===== src/rtl/x_bus_arbiter.sv =====
// rtl/x_bus_arbiter.sv - four-lane round-robin owner of the shared x resource.
// Define X_ARB_FIXED_PRIO_EN for fixed priority (lane 0 highest, no RR pointer).
module x_bus_arbiter #(
   parameter int HOLD_CYCLES = 4
) (
   input  logic        clk,
   input  logic        rst_n,
   input  logic [3:0]  req,
   input  logic [15:0] data_in,
   output logic [3:0]  gnt,
   output logic [3:0]  x,
   output logic        x_valid,
   output logic        done,
   output logic [1:0]  done_id,
   output logic        busy
);

   // HOLD_CYCLES of 0 is treated as 1, so both load a zero count.
   localparam logic [2:0] HOLD_LOAD = (HOLD_CYCLES <= 1) ? 3'd0 : 3'(HOLD_CYCLES - 1);

   typedef enum logic [1:0] {IDLE, GRANT, RELEASE} state_t;

   state_t      state_q, state_d;
   logic [3:0]  gnt_q, gnt_d;
   logic [3:0]  x_q, x_d;
   logic        x_valid_q, x_valid_d;
   logic        done_q, done_d;
   logic [1:0]  done_id_q, done_id_d;
   logic        busy_q, busy_d;
   logic [2:0]  cnt_q, cnt_d;
   logic [1:0]  owner_q, owner_d;
   logic [1:0]  win_idx;

`ifdef X_ARB_FIXED_PRIO_EN
   always_comb begin
      win_idx = 2'd0;
      for (int i = 3; i >= 0; i--) begin
         if (req[i]) win_idx = 2'(i);
      end
   end
`else
   logic [1:0]  ptr_q, ptr_d;
   logic [1:0]  cand;
   logic        found;

   // Search starts just after the last winner, so the previous owner is checked last.
   always_comb begin
      win_idx = ptr_q;
      found   = 1'b0;
      cand    = 2'd0;
      for (int i = 1; i <= 4; i++) begin
         cand = ptr_q + 2'(i);
         if (!found && req[cand]) begin
            win_idx = cand;
            found   = 1'b1;
         end
      end
   end
`endif

   always_comb begin
      state_d   = state_q;
      gnt_d     = gnt_q;
      x_d       = x_q;
      x_valid_d = x_valid_q;
      done_d    = 1'b0;
      done_id_d = done_id_q;
      busy_d    = busy_q;
      cnt_d     = cnt_q;
      owner_d   = owner_q;
`ifndef X_ARB_FIXED_PRIO_EN
      ptr_d     = ptr_q;
`endif
      case (state_q)
         IDLE: begin
            if (|req) begin
               state_d   = GRANT;
               gnt_d     = 4'b0001 << win_idx;
               x_d       = data_in[{win_idx, 2'b00} +: 4];
               x_valid_d = 1'b1;
               busy_d    = 1'b1;
               cnt_d     = HOLD_LOAD;
               owner_d   = win_idx;
`ifndef X_ARB_FIXED_PRIO_EN
               ptr_d     = win_idx;
`endif
            end
         end
         GRANT: begin
            // Expiry and a dropped request on the same edge collapse into one release.
            if (cnt_q == 3'd0 || !req[owner_q]) begin
               state_d   = RELEASE;
               gnt_d     = 4'b0000;
               x_valid_d = 1'b0;
               done_d    = 1'b1;
               done_id_d = owner_q;
            end else begin
               cnt_d = cnt_q - 3'd1;
            end
         end
         RELEASE: begin
            state_d = IDLE;
            busy_d  = 1'b0;
         end
         default: begin
            state_d   = IDLE;
            gnt_d     = 4'b0000;
            x_valid_d = 1'b0;
            busy_d    = 1'b0;
         end
      endcase
   end

   always_ff @(posedge clk or negedge rst_n) begin
      if (!rst_n) begin
         state_q   <= IDLE;
         gnt_q     <= 4'b0000;
         x_q       <= 4'h0;
         x_valid_q <= 1'b0;
         done_q    <= 1'b0;
         done_id_q <= 2'd0;
         busy_q    <= 1'b0;
         cnt_q     <= 3'd0;
         owner_q   <= 2'd0;
`ifndef X_ARB_FIXED_PRIO_EN
         ptr_q     <= 2'd3;
`endif
      end else begin
         state_q   <= state_d;
         gnt_q     <= gnt_d;
         x_q       <= x_d;
         x_valid_q <= x_valid_d;
         done_q    <= done_d;
         done_id_q <= done_id_d;
         busy_q    <= busy_d;
         cnt_q     <= cnt_d;
         owner_q   <= owner_d;
`ifndef X_ARB_FIXED_PRIO_EN
         ptr_q     <= ptr_d;
`endif
      end
   end

   assign gnt     = gnt_q;
   assign x       = x_q;
   assign x_valid = x_valid_q;
   assign done    = done_q;
   assign done_id = done_id_q;
   assign busy    = busy_q;

endmodule


===== config.mk =====
export PLATFORM = ihp-sg13g2
export DESIGN_NAME = x_bus_arbiter
export DESIGN_NICKNAME = d
export VERILOG_FILES = /design/src/rtl/x_bus_arbiter.sv
export SDC_FILE = /design/constraint.sdc
export NUM_CORES = 1
export LEC_CHECK = 0
export ABC_AREA = 0
export ABC_CLOCK_PERIOD_IN_PS = 1200
export BUFFER_PORTS_ARGS = -buffer_cell sg13g2_buf_2
export CORE_MARGIN = 25
export CORE_UTILIZATION = 40
export CTS_CLUSTER_SIZE = 5
export DETAILED_ROUTE_END_ITERATION = 10
export GPL_TIMING_DRIVEN = 0
export PLACE_DENSITY = 0.69
export SETUP_SLACK_MARGIN = 0.3
export SLEW_MARGIN = 20
export SYNTH_ARGS = -nofsm -noshare
export SYNTH_HDL_FRONTEND = slang
export SYNTH_SLANG_ARGS = --single-unit

===== constraint.sdc =====
create_clock -name clk -period 1.2 [get_ports clk]
set_input_delay 0.24 -clock clk [delete_from_list [all_inputs] [get_ports clk]]
set_output_delay 0.24 -clock clk [all_outputs]
set_load 0.01 [all_outputs]

==> summary.md, run 1 <==
| Metric | Value |
|---|---|
| Core Box Area | 0.00483 mm2 |
| Final setup skew | 8.09 ps |
| Final #Nets | 213 |
| Switch share | 27.0% |
| Lkg Pwr | 0.136 uW |
| CTS Root Cell | buf_4 |
| Largest net degree at the start of global routing | 9 |
| Setup tns final | 0 ps |
| Final Hold Vio Count | 0 |
| WL/cell | 27.9 um |
| Switching power | 1060 uW |
| CP cell instances | mux2_1 > nand2_2 > buf_8 > nand3b_1 > buf_4 > buf_8 > buf_16 > a221oi_1 > a221oi_1 |
| Tot GR Track Use | 4.68% |
| Metal3 wire len | 2380 um |
| WP buf/inv | 4 |
| Synth top area share | 52.5% |
| Area leader, netlist | dfrbpq_1 |
| Syn_area_per_cell | 18.3 um2 |
| Hold EP | x[1]$_DFFE_PN0P_ |
| Count leader, synth | dfrbpq_1 |
| Final setup fails | 0 |
| Synth cell types | 27 |
| Area of the mapped netlist | 0.00205 mm2 |
| Critical path capture point type | flop |
| Area growth from synthesis to layout | 56.1% |
| Final RePlAce weighted congestion | 0.563 |
| WL Metal2 | 2870 um |
| Die footprint | 0.0148 mm2 |
| Starting density of the core | 42.5% |
| # port buffers | 34 |
| Pre-CTS WS | -266 ps |
| Clock Tree Buf Depth | 2 |
| Top Ports | 35 |
| Initial antenna violation count | 0 |
| CTS Buf Count | 5 |
| DRT iter0 DRCs | 69 |
| #FFs+latches synth | 22 |
| Power per cell area | 1220 mW/mm2 |
| Clock Power Share | 8.6% |
| Chip height | 122 um |
| Setup crit start kind | flop |
| CTS clk-pin slew, worst paths | 40 ps |
| Total wire length | 5350 um |
| Inst Count DP | 154 |
| Fmax | 846 MHz |
| R2r startpoint | ptr_q[1]$_DFFE_PN1P_ |
| Min-Delay Path Class | primary input to flop |
| Max-fanout violation count | 0 |
| First-pass GRT wire length | 7260 um |
| Cell family with most CP delay | buffers and inverters |
| R2R Path End | x[0]$_DFFE_PN0P_ |
| Flop pwr share | 40.1% |
| Period utilization | 98.6% |
| Total gr overflow | 0 |
| Internal cell power | 2850 uW |
| Post-DRT Antenna Nets | 0 |
| Clock sink count | 22 |
| Die X | 122 um |
| Max-slew violations | 0 |
| Num rows | 18 |
| Vias | 1158 |
| Worst slew pin tran | 243 ps |
| Cts hold-fix bufs | 0 |
| Min-delay src | data_in[5] |
| Crit Path Category | flop to flop |
| Post-DP HPWL | 3570 um |
| Number of global-route vias before repair | 1087 |
| Status | complete, no violations |
| Crit path largest cell delay | 210 ps |
| Synth area leaders | dfrbpq_1 53%, and2_1 6.2%, a221oi_1 5.7% |
| Commonest cells in the netlist | 22 x dfrbpq_1, 14 x and2_1, 8 x a221oi_1, 7 x inv_1, 6 x o21ai_1 |
| CTS tree | built |
| Non-Filler Instances | 192 |
| Clock insertion delay at the later pin of the skew report | 200 ps |
| Worst VDD drop | 9.38 mV |
| Comb pwr share | 51.3% |
| H-tree depth | 2 |
| Arr. time, crit path | 1240 ps |
| Share of cells above drive strength 1 | 36.5% |
| Antenna Cells | 0 |
| N_taps | 0 |
| Drt pass-1 iters | 4 |
| CP max FO | 8 |
| Post-Synthesis Cells | 112 |
| Max Cap Viol | 0 |
| Prevailing post-synth register cell | dfrbpq_1 |
| Ys Warns | 1 |
| Number of cells on the worst reg-to-reg path | 9 |
| Metal4 wire length | 91 um |
| Pwr Total | 3910 uW |
| DRC viols | 0 |
| Syn Nets | 134 |
| Utilization after layout | 66.3% |
| Worst Setup Slack, final | 17.4 ps |
| Max-slew headroom | 90.3% |
| Required @ worst endpoint | 1260 ps |
| Hold path depth | 3 |
| Cell at the slowest stage of the critical path | dfrbpq_2 |
| Minimum clock period | 1180 ps |
| Reg2reg setup slack | 20 ps |
| Sequential fraction of the synthesis area | 52.5% |
| RSZ-0062 raised after global routing | yes |
| Vias per inst | 6.03 |
## registers in the layout, summed over array words and instances, names as in the netlist
register and cells:
gnt 4, cnt_q 3, state_q 2, busy 1
owner_q 2, done_id 2, done 1, x 4
ptr_q 2, x_valid 1
## worst max-delay path by stage
stage	start	endpoint	cells after the start
3_3_place_gp	req[1]	x[3]$_DFFE_PN0P_	7
2_1_floorplan	ptr_q[1]$_DFFE_PN1P_	x[0]$_DFFE_PN0P_	7
3_5_place_dp	req[1]	cnt_q[2]$_DFFE_PN0P_	8
6_report	ptr_q[1]$_DFFE_PN1P_	x[0]$_DFFE_PN0P_	9
4_1_cts	ptr_q[1]$_DFFE_PN1P_	x[3]$_DFFE_PN0P_	9
5_1_grt	ptr_q[1]$_DFFE_PN1P_	x[3]$_DFFE_PN0P_	9
## stage by stage
stage / instance area [um2] / hold slack (ps)
finish: 3200 / 283
global route: 3200 / 299
CTS: 2790 / 277
detailed placement: 2440 / 279
global placement: 2380 / 270
floorplan: 2080 / 259
## layout make-up
type | count | area, um2
Fill cell | 218 | 1630
Sequential cell | 22 | 1090
Timing Repair Buffer | 72 | 982
Multi-Input combinational cell | 79 | 900
Buffer | 4 | 107
Clock buffer | 6 | 79.8
Inverter | 7 | 38.1
Clock inverter | 2 | 10.9
## metal layers
metal,track usage [%],share of wire (%),vias to the layer above
Metal1,-,-,584
Metal2,11.8,54,548
Metal3,7.44,45,26
Metal4,0,1.7,0
Metal5,0,0,-
## worst reg2reg max path, stage delays in order, from the launching register on
cell and delay [ps]:
dfrbpq_2 210, mux2_1 170, nand2_2 60, buf_8 80
nand3b_1 90, buf_4 100, buf_8 70, buf_16 70
a221oi_1 140, a221oi_1 60
## cells by family after synthesis
group / Yosys count / share of synthesized area (%)
buffers and inverters: 11 / 5.13
muxes: 5 / 5.48
DFF: 22 / 52.5
AOI/OAI and AO/OA: 28 / 15.8
and+or+nand+nor: 46 / 21.0
## power groups by stage
| stage | clock network (uW) | logic (uW) | registers [uW] |
|---|---|---|---|
| 2_1_floorplan | 0 | 727 | 1600 |
| 3_3_place_gp | 0 | 1060 | 1580 |
| 3_5_place_dp | 0 | 1120 | 1590 |
| 4_1_cts | 336 | 1440 | 1570 |
| 5_1_grt | 371 | 2130 | 1590 |
| 6_report | 336 | 2010 | 1570 |
## timing repair
action	4_1_cts	5_1_grt
gates cloned	0	0
gates resized for setup	19	26
pin swaps	7	10
setup endpoints to repair	20	19
setup buffers	17	13
## cells in the final DEF (no fill, tap or decap), drive strengths merged
| master | instances |
|---|---|
| a21o | 5 |
| a21oi | 4 |
| a221oi | 8 |
| a22oi | 5 |
| and2 | 14 |
| and3 | 1 |
| buf | 82 |
| dfrbpq | 22 |
| inv | 9 |
| mux2 | 4 |
| mux4 | 1 |
| nand2 | 6 |
| nand2b | 4 |
| nand3 | 3 |
| nand3b | 3 |
| nor2 | 5 |
| nor2b | 3 |
| nor3 | 4 |
| nor4 | 1 |
| o21ai | 6 |
| or2 | 1 |
| or3 | 1 |
Note: power is estimated with default switching activity, not from simulation.
==> run 2: changes to the inputs <==
CAP_MARGIN = 20   (was default)
CORE_MARGIN = default   (was 25)
CORE_UTILIZATION = 35   (was 40)
PLACE_DENSITY = 0.62   (was 0.69)
==> run 2 against run 1 <==
  * Critical path depth did not move
  * Power shrank 6.4%
  * Largest cell class is now flip-flops and latches
  * Core utilization down 11 points
  * Non-clock buffer count decreased by 7
  * Worst setup slack gained 5.3 ps
  * Cell count down 3.6%
  * Wire length is 12% lower
  * Count of clock-buffer cells in the layout is the same
  * Via count is 6.7% lower
  * Largest power group unchanged
  * Worst hold slack about the same
  * Sequential share of layout area increased by 2.0 points
  * Critical path type unchanged
  * Clock power fell by 1%
==> summary.md, run 2 (synthesis results as in run 1) <==
| Metric | Value |
|---|---|
| Post-route cell area | 0.00303 mm2 (-5.5%) |
| CP startpoint | ptr_q[1]$_DFFE_PN1P_ |
| Clock insertion delay at the later pin of the skew report | 190 ps (about the same) |
| Max-slew headroom | 90.2% (about the same) |
| WP depth | 9 (unchanged) |
| Crit Path Category | flop to flop |
| Arr. time, crit path | 1240 ps (about the same) |
| Chip height | 112 um (-8.3%) |
| Antenna Cells | 0 (unchanged) |
| Starting density of the core | 37.7% (-4.8 points) |
| Max Cap Viol | 0 (unchanged) |
| Die X | 112 um (-8.3%) |
| Final RePlAce weighted congestion | 0.560 (-0.44%) |
| Inst Count DP | 154 (unchanged) |
| Post-DP HPWL | 3350 um (-6.2%) |
| Initial antenna violation count | 0 (unchanged) |
| Required @ worst endpoint | 1260 ps (about the same) |
| WP buf/inv | 4 (unchanged) |
| Crit path largest cell delay | 210 ps (about the same) |
| CP max FO | 8 (unchanged) |
| CP cell instances | mux2_1 > nand2_2 > buf_8 > nand3b_1 > buf_4 > buf_8 > buf_16 > a221oi_1 > a221oi_1 |
| # port buffers | 34 (unchanged) |
| Min-delay src | cnt_q[2]$_DFFE_PN0P_ |
| Fmax | 849 MHz (+0.45%) |
| Share of cells above drive strength 1 | 38.4% (+1.9 points) |
| Tot GR Track Use | 5.33% (+0.65 points) |
| DRC viols | 0 (unchanged) |
| N_taps | 0 (unchanged) |
| Vias | 1080 (-6.7%) |
| Hold path depth | 1 (-2) |
| Worst slew pin tran | 245 ps (+2.26 ps) |
| First-pass GRT wire length | 7220 um (-0.59%) |
| H-tree depth | 2 (unchanged) |
| Period utilization | 98.1% (-0.44 points) |
| Final setup skew | 5.25 ps (-2.85 ps) |
| Drt pass-1 iters | 6 (+2) |
| Seq. cell area | 0.00109 mm2 (+0.17%) |
| Total wire length | 4680 um (-12%) |
| Cell family with most CP delay | buffers and inverters |
| Area of the multi-input gates | 913 um2 (+1.4%) |
| Max-slew violations | 0 (unchanged) |
| Power per cell area | 1210 mW/mm2 (-0.98%) |
| Area growth from synthesis to layout | 47.5% |
| Status | complete, no violations |
| Most frequent cells in the layout | 34 x buf_2, 21 x buf_1, 17 x dfrbpq_1 |
| R2r startpoint | ptr_q[1]$_DFFE_PN1P_ |
| Core Box Area | 0.00545 mm2 (+13%) |
| Worst Setup Slack, final | 22.7 ps (+5.33 ps) |
| CTS tree | built |
| Min-Delay Path Class | flop to flop |
| CTS Buf Count | 5 (unchanged) |
| Minimum clock period | 1180 ps (-5.33 ps) |
| Final #Nets | 206 (-3.3%) |
| Clock Tree Buf Depth | 2 (unchanged) |
| Setup tns final | 0 ps (unchanged) |
| Cell at the slowest stage of the critical path | dfrbpq_2 |
| Num rows | 19 (+1) |
| Vias per inst | 5.84 (-3.2%) |
| Top Ports | 35 (unchanged) |
| Placed cell area | 0.00244 mm2 (unchanged) |
| DRT iter0 DRCs | 77 (+12%) |
| Number of global-route vias before repair | 1136 (+4.5%) |
| RSZ-0062 raised after global routing | yes |
| Setup crit start kind | flop |
| Clock sink count | 22 (unchanged) |
| CTS Root Cell | buf_4 |
| Critical path capture point type | flop |
| Largest net degree at the start of global routing | 9 (unchanged) |
| Die footprint | 0.0124 mm2 (-16%) |
| Total gr overflow | 0 (unchanged) |
| Number of cells on the worst reg-to-reg path | 9 (unchanged) |
| Most common cell after layout, fill and taps aside | buf_2 |
| Final Hold Vio Count | 0 (unchanged) |
| Max-fanout violation count | 0 (unchanged) |
| Post-DRT Antenna Nets | 0 (unchanged) |
| WL/cell | 25.3 um (-9.2%) |
| Filler cell count in the final layout | 308 (+41%) |
| CTS clk-pin slew, worst paths | 50 ps (about the same) |
| Cts hold-fix bufs | 0 (unchanged) |
| Reg2reg setup slack | 20 ps (about the same) |
| Lkg Pwr | 0.175 uW (+28%) |
| Worst VDD drop | 5.92 mV (-37%) |
| Final setup fails | 0 (unchanged) |
| Pre-CTS WS | -306 ps (-40.0 ps) |
| Non-Filler Instances | 185 (-3.6%) |
==> run 2: cell types whose count changed in the layout (fill, tap and decap cells not counted) <==
cell      delta
a21oi_2      +1
buf_4        -1
buf_1        -5
buf_16       -4
nor3_2       +1
dfrbpq_1     -1
nor3_1       -1
buf_8        +1
a21oi_1      -1
dfrbpq_2     +1
buf_2        +2
==> run 2: layout make-up <==
cell class | count | share of cell area (%)
flip-flops and latches | 22 | 35.9
multi-input cells | 79 | 30.2
repair buffers | 65 | 26.1
plain buffers | 4 | 3.54
clock buffers | 6 | 2.64
inverters | 7 | 1.26
clock inverters | 2 | 0.360
==> run 2: what timing repair did <==
| action | 4_1_cts | 5_1_grt |
|---|---|---|
| endpoints found under the setup margin | 20 | 20 |
| resized for setup | 20 | 18 |
| pin swaps | 4 | 9 |
| setup buffers | 17 | 6 |
==> run 2: worst paths after layout <==
kind,endpoint
max in group asynchronous,cnt_q[1]$_DFFE_PN0P_
hold reg to reg,cnt_q[2]$_DFFE_PN0P_
hold / removal,cnt_q[2]$_DFFE_PN0P_
setup reg to reg,x[0]$_DFFE_PN0P_
setup / recovery,x[0]$_DFFE_PN0P_
min in group asynchronous,state_q[1]$_DFFE_PN0P_
==> run 2: power by group <==
| group | switching, uW | internal, uW | total [uW] |
|---|---|---|---|
| combinational | 691 | 1060 | 1760 |
| clock | 163 | 168 | 331 |
| sequential | 129 | 1440 | 1570 |
==> run 2: routing by layer <==
| layer | global-route usage [%] | vias to the layer above | routed length, um |
|---|---|---|---|
| Metal5 | 0 | - | 0 |
| Metal4 | 0.0774 | 0 | 98 |
| Metal3 | 7.86 | 27 | 1950 |
| Metal2 | 14.2 | 486 | 2630 |
| Metal1 | - | 567 | - |
==> run 2: stage by stage <==
step	power, uW	hold slack, ps	utilization, %
global route	3870	291	55.6
detailed placement	2720	275	44.8
floorplan	2320	259	-
CTS	3360	277	51.3
finish	3660	283	55.6
global placement	2650	269	43.8
==> run 2: worst register-to-register path, delay by kind of cell (launching register included) <==
family,cells,stage delay (ps)
AOI/OAI and AO/OA,2,210
buffers and inverters,4,310
and+or+nand+nor,2,140
DFF,1,210
muxes,1,170
==> run 3: changes to the inputs <==
SETUP_SLACK_MARGIN = 0.1   (was 0.3)
==> run 3 against run 2 <==
  * Combinational power fell by 21%
  * Design area fell by 9.3%
  * Worst setup slack got worse by 5.6 ps
  * Count of clock-buffer cells in the layout fell by 1
  * Critical path depth did not move
  * Cell count fell by 3.2%
  * Non-clock buffer count fell by 5
==> summary.md, run 3 (synthesis results as in run 1) <==
| Metric | Value |
|---|---|
| Max Cap Viol | 0 (unchanged) |
| Worst VDD drop | 12.3 mV (+110%) |
| Vias | 1067 (-1.2%) |
| Required @ worst endpoint | 1260 ps (about the same) |
| Most common cell after layout, fill and taps aside | buf_2 |
| Cell family with most CP delay | buffers and inverters |
| Internal cell power | 2380 uW (-11%) |
| N_taps | 0 (unchanged) |
| Top Ports | 35 (unchanged) |
| Number of global-route vias before repair | 1083 (-4.7%) |
| Post-DRT Antenna Nets | 0 (unchanged) |
| Fmax | 845 MHz (-0.47%) |
| Max-slew headroom | 90.6% (+0.41 points) |
| Final Hold Vio Count | 0 (unchanged) |
| Post-DP HPWL | 3250 um (-2.9%) |
| Area growth from synthesis to layout | 33.8% |
| Min-Delay Path Class | primary input to flop |
| Crit Path Category | flop to flop |
| Power per cell area | 1200 mW/mm2 (-1.1%) |
| Clock sink count | 22 (unchanged) |
| Non-Filler Instances | 179 (-3.2%) |
| Switching power | 902 uW (-8.2%) |
| Comb pwr share | 42.5% (-5.5 points) |
| Final setup fails | 0 (unchanged) |
| Arr. time, crit path | 1240 ps (about the same) |
| WL/cell | 25.2 um (-0.51%) |
| # port buffers | 34 (unchanged) |
| Num rows | 19 (unchanged) |
| Cell at the slowest stage of the critical path | dfrbpq_2 |
| Antenna Cells | 0 (unchanged) |
| Crit path largest cell delay | 210 ps (about the same) |
| Tot GR Track Use | 5.10% (-0.23 points) |
| Switch share | 27.5% (+0.62 points) |
| Starting density of the core | 37.7% (unchanged) |
| Cts hold-fix bufs | 0 (unchanged) |
| Max-fanout violation count | 0 (unchanged) |
| Minimum clock period | 1180 ps (+5.60 ps) |
| Core Box Area | 0.00545 mm2 (unchanged) |
| First-pass GRT wire length | 6840 um (-5.3%) |
| DRC viols | 0 (unchanged) |
| Most frequent cells in the layout | 35 x buf_2, 19 x dfrbpq_1, 19 x buf_1 |
| Status | complete, no violations |
| Total gr overflow | 0 (unchanged) |
| CP cell instances | mux2_1 > nand2_2 > buf_8 > nand3b_1 > buf_4 > buf_8 > buf_16 > a221oi_1 > a221oi_1 |
| Critical path capture point type | flop |
| WP buf/inv | 4 (unchanged) |
| CTS clk-pin slew, worst paths | 40 ps (about the same) |
| Final setup skew | 3.89 ps (-1.35 ps) |
| Initial antenna violation count | 0 (unchanged) |
| Die footprint | 0.0124 mm2 (unchanged) |
| Clock Tree Buf Depth | 2 (unchanged) |
| CTS tree | built |
| Chip height | 112 um (unchanged) |
| Setup tns final | 0 ps (unchanged) |
| Inst Count DP | 153 (-0.65%) |
| Total wire length | 4510 um (-3.7%) |
| Setup crit start kind | flop |
| Worst slew pin tran | 235 ps (-10.2 ps) |
| Final #Nets | 201 (-2.4%) |
| CP max FO | 8 (unchanged) |
| Die X | 112 um (unchanged) |
| Vias per inst | 5.96 (+2.1%) |
| Share of cells above drive strength 1 | 34.1% (-4.3 points) |
| H-tree depth | 2 (unchanged) |
| CTS Root Cell | buf_4 |
| DRT iter0 DRCs | 67 (-13%) |
| Clock Power Share | 9.6% (+0.6 points) |
| Max-slew violations | 0 (unchanged) |
| Flop pwr share | 47.9% (+4.9 points) |
| RSZ-0062 raised after global routing | yes |
| Period utilization | 98.6% (+0.47 points) |
| Drt pass-1 iters | 4 (-2) |
| Largest net degree at the start of global routing | 9 (unchanged) |
| Lkg Pwr | 0.184 uW (+5.4%) |
| Final RePlAce weighted congestion | 0.534 (-4.7%) |
| Clock insertion delay at the later pin of the skew report | 190 ps (about the same) |
| CTS Buf Count | 5 (unchanged) |
-- run 3: worst min-delay path: stages --
cell and delay, ps:
buf_2 50, a221oi_1 60, a221oi_1 50
-- run 3: timing repair --
action | 4_1_cts | 5_1_grt
gates resized for setup | 18 | 2
setup endpoints to repair | 14 | 12
setup buffers | 12 | 7
pin swaps | 5 | 7
-- run 3: area by class of cell --
class	instances	area [um2]
fill	329	2700
sequential	22	1080
multi-input combinational	79	882
timing repair buffer	60	591
clock buffer	5	72.6
buffer	4	67.1
inverter	7	38.1
clock inverter	2	10.9
-- run 3: per-stage QoR --
stage	hold WS, ps	setup WS, ps	cell area (um2)	total power [uW]	util [%]
floorplan	259	138	2050	2290	-
global placement	272	-58.1	2360	2610	43.3
detailed placement	271	-297	2410	2670	44.3
CTS	273	54.3	2680	3210	49.2
global route	272	-22.4	2750	3480	50.4
finish	278	17.1	2750	3280	50.4
-- run 3: metal layers --
metal	routed length (um)	GRT usage [%]	vias up
Metal1	-	-	555
Metal2	2410	13.4	487
Metal3	1930	7.71	25
Metal4	170	0	0
Metal5	0	0	-
-- run 3: path summary, 6_finish.rpt --
kind	startpoint	to	slack, ps	cells after the start
worst max-delay path	ptr_q[1]$_DFFE_PN1P_	x[2]$_DFFE_PN0P_	20	9
worst min-delay path	data_in[7]	x[3]$_DFFE_PN0P_	280	3
worst max register to register	ptr_q[1]$_DFFE_PN1P_	x[2]$_DFFE_PN0P_	20	9
worst min register to register	cnt_q[2]$_DFFE_PN0P_	cnt_q[2]$_DFFE_PN0P_	280	1
max in group asynchronous	rst_n	done_id[1]$_DFFE_PN0P_	450	3
min in group asynchronous	rst_n	state_q[0]$_DFFE_PN0P_	450	2
-- run 3: power by group through the flow --
stage / clock (uW) / combinational [uW] / sequential, uW
3_5_place_dp: 0 / 1090 / 1580
2_1_floorplan: 0 / 698 / 1590
6_report: 317 / 1390 / 1570
3_3_place_gp: 0 / 1040 / 1570
5_1_grt: 351 / 1530 / 1600
4_1_cts: 326 / 1320 / 1570
